--- src/rtl/out_alu_pkg.sv ---
// Shared ALU definitions: packed result layout helpers and capture FSM encoding.
package out_alu_pkg;

  typedef enum logic {
    WAIT = 1'b0,
    ACK  = 1'b1
  } capState_e;

  // Packed result word is {id, carry, sum}, sum in the low bits.
  function automatic int resSize(input int dataSize, input int idSize);
    return idSize + 1 + dataSize;
  endfunction

  function automatic int carryPos(input int dataSize);
    return dataSize;
  endfunction

  function automatic int idLsb(input int dataSize);
    return dataSize + 1;
  endfunction

endpackage

--- src/rtl/out_alu_if.sv ---
// Adder-side capture handshake and consumer-side drain handshake of the ALU output stage.
interface out_alu_if
  import out_alu_pkg::*;
#(
  parameter int DATA_SIZE  = 16,
  parameter int ID_SIZE    = 8,
  parameter int FIFO_DEPTH = 4
);

  localparam int RES_SIZE = resSize(DATA_SIZE, ID_SIZE);
  localparam int CNT_SIZE = $clog2(FIFO_DEPTH) + 1;

  logic                a_valid_res;
  logic [RES_SIZE-1:0] result_add;
  logic                sum_written;
  logic                ready_f_res;
  logic                res_valid;
  logic [RES_SIZE-1:0] res_data;
  logic                res_ready;
  logic [CNT_SIZE-1:0] fifo_count;

  modport slave (
    input  a_valid_res, result_add, res_ready,
    output sum_written, ready_f_res, res_valid, res_data, fifo_count
  );

  modport master (
    output a_valid_res, result_add, res_ready,
    input  sum_written, ready_f_res, res_valid, res_data, fifo_count
  );

endinterface

--- src/rtl/out_alu_res_fifo.sv ---
// First-word-fall-through circular FIFO with a separate occupancy counter.
// The caller guarantees no push when full and no pop when empty.
module res_fifo #(
  parameter int WIDTH = 25,
  parameter int DEPTH = 4
) (
  input  logic                     clk,
  input  logic                     rst,
  input  logic                     push,
  input  logic [WIDTH-1:0]         din,
  input  logic                     pop,
  output logic [WIDTH-1:0]         dout,
  output logic                     full,
  output logic                     empty,
  output logic [$clog2(DEPTH):0]   count
);

  localparam int PTR_W = $clog2(DEPTH);
  localparam int CNT_W = PTR_W + 1;

  logic [WIDTH-1:0] mem_q [DEPTH];
  logic [PTR_W-1:0] wrPtr_q, wrPtr_d;
  logic [PTR_W-1:0] rdPtr_q, rdPtr_d;
  logic [CNT_W-1:0] count_q, count_d;

  // Pointers wrap naturally because DEPTH is a power of two.
  always_comb begin
    wrPtr_d = wrPtr_q;
    rdPtr_d = rdPtr_q;
    count_d = count_q;
    if (push) wrPtr_d = wrPtr_q + 1'b1;
    if (pop)  rdPtr_d = rdPtr_q + 1'b1;
    if (push && !pop)      count_d = count_q + 1'b1;
    else if (pop && !push) count_d = count_q - 1'b1;
  end

  always_ff @(posedge clk or posedge rst) begin
    if (rst) begin
      wrPtr_q <= '0;
      rdPtr_q <= '0;
      count_q <= '0;
      for (int i = 0; i < DEPTH; i++) mem_q[i] <= '0;
    end else begin
      wrPtr_q <= wrPtr_d;
      rdPtr_q <= rdPtr_d;
      count_q <= count_d;
      if (push) mem_q[wrPtr_q] <= din;
    end
  end

  assign dout  = mem_q[rdPtr_q];
  assign full  = (count_q == CNT_W'(DEPTH));
  assign empty = (count_q == '0);
  assign count = count_q;

endmodule

--- src/rtl/out_alu.sv ---
// ALU output collection stage: captures adder results once per handshake into a
// result FIFO and drains it to the consumer over valid/ready.
module out_alu
  import out_alu_pkg::*;
#(
  parameter int DATA_SIZE  = 16,
  parameter int ID_SIZE    = 8,
  parameter int FIFO_DEPTH = 4
) (
  input  logic      clk,
  input  logic      rst,
  out_alu_if.slave  bus
);

  localparam int RES_SIZE = resSize(DATA_SIZE, ID_SIZE);

  capState_e state_q;
  logic      full;
  logic      empty;
  logic      push;
  logic      pop;

  // ACK blocks a second push of the same result while the adder still holds valid.
  assign push = (state_q == WAIT) && bus.a_valid_res && !full;
  assign pop  = !empty && bus.res_ready;

  always_ff @(posedge clk or posedge rst) begin
    if (rst) begin
      state_q <= WAIT;
    end else begin
      case (state_q)
        WAIT:    if (push) state_q <= ACK;
        ACK:     state_q <= WAIT;
        default: state_q <= WAIT;
      endcase
    end
  end

  res_fifo #(
    .WIDTH (RES_SIZE),
    .DEPTH (FIFO_DEPTH)
  ) u_fifo (
    .clk   (clk),
    .rst   (rst),
    .push  (push),
    .din   (bus.result_add),
    .pop   (pop),
    .dout  (bus.res_data),
    .full  (full),
    .empty (empty),
    .count (bus.fifo_count)
  );

  assign bus.sum_written = (state_q == ACK);
  assign bus.ready_f_res = !full;
  assign bus.res_valid   = !empty;

endmodule

--- src/flat_wrapper.sv ---
// flat-port wrapper written by rule: the top's interface ports become plain ports
module out_alu_flat import out_alu_pkg::*;
#(
  parameter int DATA_SIZE  = 16,
  parameter int ID_SIZE    = 8,
  parameter int FIFO_DEPTH = 4
)
  (clk, rst, bus_a_valid_res, bus_result_add, bus_res_ready, bus_sum_written, bus_ready_f_res, bus_res_valid, bus_res_data, bus_fifo_count);
  out_alu_if #(.DATA_SIZE(DATA_SIZE), .ID_SIZE(ID_SIZE), .FIFO_DEPTH(FIFO_DEPTH)) bus_i ();
  input  logic clk;
  input  logic rst;
  input wire logic [$bits(bus_i.a_valid_res)-1:0] bus_a_valid_res;
  input wire logic [$bits(bus_i.result_add)-1:0] bus_result_add;
  input wire logic [$bits(bus_i.res_ready)-1:0] bus_res_ready;
  output wire logic [$bits(bus_i.sum_written)-1:0] bus_sum_written;
  output wire logic [$bits(bus_i.ready_f_res)-1:0] bus_ready_f_res;
  output wire logic [$bits(bus_i.res_valid)-1:0] bus_res_valid;
  output wire logic [$bits(bus_i.res_data)-1:0] bus_res_data;
  output wire logic [$bits(bus_i.fifo_count)-1:0] bus_fifo_count;
  assign bus_i.a_valid_res = bus_a_valid_res;
  assign bus_i.result_add = bus_result_add;
  assign bus_i.res_ready = bus_res_ready;
  assign bus_sum_written = bus_i.sum_written;
  assign bus_ready_f_res = bus_i.ready_f_res;
  assign bus_res_valid = bus_i.res_valid;
  assign bus_res_data = bus_i.res_data;
  assign bus_fifo_count = bus_i.fifo_count;
  out_alu #(.DATA_SIZE(DATA_SIZE), .ID_SIZE(ID_SIZE), .FIFO_DEPTH(FIFO_DEPTH)) u_core (.clk(clk), .rst(rst), .bus(bus_i));
endmodule
--- config.mk ---
export PLATFORM = asap7
export DESIGN_NAME = out_alu_flat
export DESIGN_NICKNAME = d
export VERILOG_FILES = /design/src/rtl/out_alu_pkg.sv /design/src/rtl/out_alu_if.sv /design/src/rtl/out_alu_res_fifo.sv /design/src/rtl/out_alu.sv /design/src/flat_wrapper.sv
export SDC_FILE = /design/constraint.sdc
export NUM_CORES = 1
export LEC_CHECK = 0
export BUFFER_PORTS_ARGS = -buffer_cell BUFx2_ASAP7_75t_R
export CAP_MARGIN = 20
export CORE_UTILIZATION = 55
export CORNER = TC
export DETAILED_ROUTE_END_ITERATION = 8
export GPL_TIMING_DRIVEN = 0
export HOLD_SLACK_MARGIN = 15.0
export PLACE_DENSITY = 0.74
export SLEW_MARGIN = 20
export SYNTH_ARGS = -nofsm -noshare
export SYNTH_HDL_FRONTEND = slang
export SYNTH_SLANG_ARGS = --single-unit
--- constraint.sdc ---
# times in ps, capacitances in fF
create_clock -name clk -period 509 [get_ports clk]
set_clock_uncertainty 15 [all_clocks]
set_input_delay 50.9 -clock clk [delete_from_list [all_inputs] [get_ports clk]]
set_output_delay 50.9 -clock clk [all_outputs]
set_load 2 [all_outputs]
==> impl_metrics.json <==
{
  "critPathKind": "register to output port",
  "n_fill_cell": 823,
  "hp-start": "bus_result_add[9]",
  "slowest_delay_ps": 60,
  "vias": 6261,
  "start_util": 0.558,
  "rows": 45,
  "synth_cell_type_count": 25,
  "clock-sinks": 108,
  "hold_path_end": "u_core.u_fifo.mem_q[34]$_DFFE_PP0P_",
  "synth_compound_gate_area_share": 0.287,
  "synth_ff_type": "DFFASRHQNx1",
  "finalSetupViolCount": 0,
  "clk_latency_ps": 69,
  "crit_slowest_cell": "DFFASRHQNx1",
  "max-cap-violations": 0,
  "globalRouteTotalUtil": 0.114,
  "portBuffers": 59,
  "fmax_mhz": 2630,
  "crit_chain": "BUFx2 -> INVx2 -> BUFx2 -> NAND2x1 -> OA21x2 -> AO21x1 -> BUFx2",
  "post-route-period-util": 0.746,
  "avgSynthCellArea_um2": 0.143,
  "cts_buffers": 9,
  "fin_tns_setup_ps": 0,
  "dr.pass1.iters": 4,
  "crit_required_ps": 443,
  "die-area_um2": 204,
  "synth_seq_cells": 108,
  "synthDominantCellAreaShare": 0.492,
  "dieHeight_um": 14.3,
  "reg2reg_from": "u_core.u_fifo.count[0]$_DFFE_PP0P_",
  "syn_inst": 580,
  "route.detailed.drc": 0,
  "io_pins": 60,
  "cts_tree": "done",
  "synth_comb_area_leader": "compound AO/OA/AOI/OAI gates",
  "holdWs_ps": 20.6,
  "fp.coreArea_um2": 149,
  "grt_remaining_overflow": 0,
  "fin_nets": 844,
  "drive_gt1_frac": 0.425,
  "synth-warning-count": 1,
  "ant_nets": 0,
  "postCtsSetupBuffers": 0,
  "ff2ff_setup_slack_ps": 129,
  "rsz0062_at_grt": "false",
  "path_clk_slew_ps": 35,
  "routedWlPerCell_um": 2.09,
  "r2r_cells": 8,
  "utilization": 0.681,
  "cpMostUsedCell": "BUFx2",
  "synthTopCellsByCount": "OA21x2, DFFASRHQNx1, NAND2x1",
  "status": "complete, no violations",
  "vias_per_cell": 6.89,
  "yosysMostFrequentCell": "OA21x2",
  "async_reset_ff_frac": 1.00,
  "fp.dieW_um": 14.3,
  "synthAdderAreaFrac": 0.00245,
  "period_needed_ps": 380,
  "cts.path.max_buffers": 2,
  "yosys.area.top_type": "DFFASRHQNx1",
  "netlist_area_um2": 83.2,
  "dpl.hpwl_um": 1250,
  "cts_max_level": 3,
  "crit_path_max_fanout": 10,
  "path_delay_family": "buffers and inverters",
  "drt_first_iter_violations": 204,
  "worstSetupStartpointType": "register",
  "grt_pass1_wl_um": 2990,
  "power_leakage_nw": 68.5,
  "power.density_nw_per_um2": 14900,
  "grt_start_max_net_pins": 48,
  "drt_wl_total_um": 1900,
  "cts-resized-gates": 0,
  "holdBufCountCts": 55,
  "hp-class": "input port to register",
  "synth-simple-area-share": 0.132,
  "cp-end-kind": "output port",
  "synth_xor_area_frac": 0.00982,
  "layout-area-overhead-vs-synth_pct": 22.0,
  "critPathArrivalTime_ps": 314,
  "final-max-slew-violation-count": 0,
  "worst_slew_pin_slew_ps": 74.3,
  "post-place-ws_ps": 131,
  "critPathBufInv": 4,
  "hold_viol_final": 0,
  "max-slew-margin-rel": 0.768,
  "r2r_end": "u_core.u_fifo.count[1]$_DFFE_PP0P_",
  "gp_congestion": 0.555,
  "synth.top_cells.by_area": "DFFASRHQNx1, OA21x2, NAND2x1",
  "insertedDiodeCount": 0,
  "min_path_cells": 4,
  "ys_seq_area_frac": 0.492,
  "grt_pass1_vias": 5869,
  "clock-root-buffer": "BUFx4",
  "setup_ws_ps": 129,
  "peakVddDrop_uv": 4170
}
[sequential cells by signal, indices dropped and copies added, names as in the netlist]
signal,cells
u_core.u_fifo.mem_q,100
u_core.u_fifo.count,3
u_core.u_fifo.rdPtr_q,2
u_core.u_fifo.wrPtr_q,2
u_core.bus.sum_written,1
[worst reg2reg max path: cells and delay by family (launching register included)]
family	cells	stage delay [ps]
AND/OR/NAND/NOR	5	148
flip-flops	1	92
adder cells (fa/ha/maj)	1	66
AO/OA/AOI/OAI	2	60
[kinds of logic after synthesis]
group / after synthesis
buffers and inverters: 104
XOR/XNOR: 5
AO/OA/AOI/OAI: 238
flip-flops: 108
other: 1
adder cells (fa/ha/maj): 1
AND/OR/NAND/NOR: 123
[cell usage in the layout, fill, tap and decap left out]
cell          Yosys  layout
NOR2x1            3       3
BUFx3             4       4
XNOR2x2           4       4
FAx1              1       1
BUFx6f            6       6
AO21x1           78      78
AO211x2           2       2
OA211x2          30      30
AND4x1            1       1
INVx3             0       3
BUFx4f            1       1
AND2x2            3       3
XNOR2x1           1       1
OR3x1             2       2
BUFx4             0       9
BUFx2            30     144
AND3x1            4       4
OR2x2             1       1
TIEHIx1           1     108
INVx1            60      59
BUFx24            0       2
INVx5             0       1
OA21x2          127     127
INVx4             0       3
NAND2x2           2       2
NAND2x1         106     106
INVx2             3       3
CKINVDCx5p33      0       1
DFFASRHQNx1     108     108
OA33x2            1       1
AND2x4            1       1
[where the power goes]
group | switching [mW] | internal [mW] | total, mW | leakage, nW
Combinational | 0.411 | 0.458 | 0.869 | 46.3
Clock | 0.0899 | 0.0393 | 0.129 | 1.78
Sequential | 0.0780 | 0.437 | 0.515 | 20.4
[worst max path at each step]
stage,startpoint,cells past startpoint,endpoint,slack (ps)
6_report,u_core.u_fifo.rdPtr_q[0]$_DFFE_PP0P_,7,bus_res_data[3],129
5_1_grt,u_core.u_fifo.rdPtr_q[0]$_DFFE_PP0P_,7,bus_res_data[3],119
4_1_cts,u_core.u_fifo.rdPtr_q[0]$_DFFE_PP0P_,7,bus_res_data[3],129
3_5_place_dp,u_core.u_fifo.count[0]$_DFFE_PP0P_,8,u_core.u_fifo.count[1]$_DFFE_PP0P_,131
3_3_place_gp,rst,2,u_core.u_fifo.mem_q[11]$_DFFE_PP0P_,56
2_1_floorplan,u_core.u_fifo.count[0]$_DFFE_PP0P_,8,u_core.u_fifo.count[1]$_DFFE_PP0P_,150
[per-layer routing]
layer,part of all wire,routed length [µm],global-route usage,up-vias
M1,-,-,-,2275
M2,0.35,666,0.267,3464
M3,0.51,961,0.236,469
M4,0.12,221,0.0226,53
M5,0.027,51,0.0317,0
M6,0,0,0,0
M7,0,0,0,-
[through the flow]
stage	power, mW	instance area (µm²)	cells
2_1_floorplan	1.21	87.9	687
3_3_place_gp	1.37	94.8	836
3_5_place_dp	1.38	95.7	838
4_1_cts	1.51	101	909
5_1_grt	1.56	101	909
6_report	1.51	101	909
[final cells by class]
type	count	area, µm²	share of cell area
Multi-Input combinational cell	367	35.9	0.354
Clock buffer	9	0.919	0.00905
Tap cell	90	2.62	0.0259
Timing Repair Buffer	116	9.19	0.0905
Tie cell	108	4.72	0.0466
Sequential cell	108	40.9	0.404
Buffer	41	3.53	0.0348
Clock inverter	7	0.816	0.00805
Inverter	63	2.84	0.0280
No activity file was read; power rests on OpenSTA's default activity.
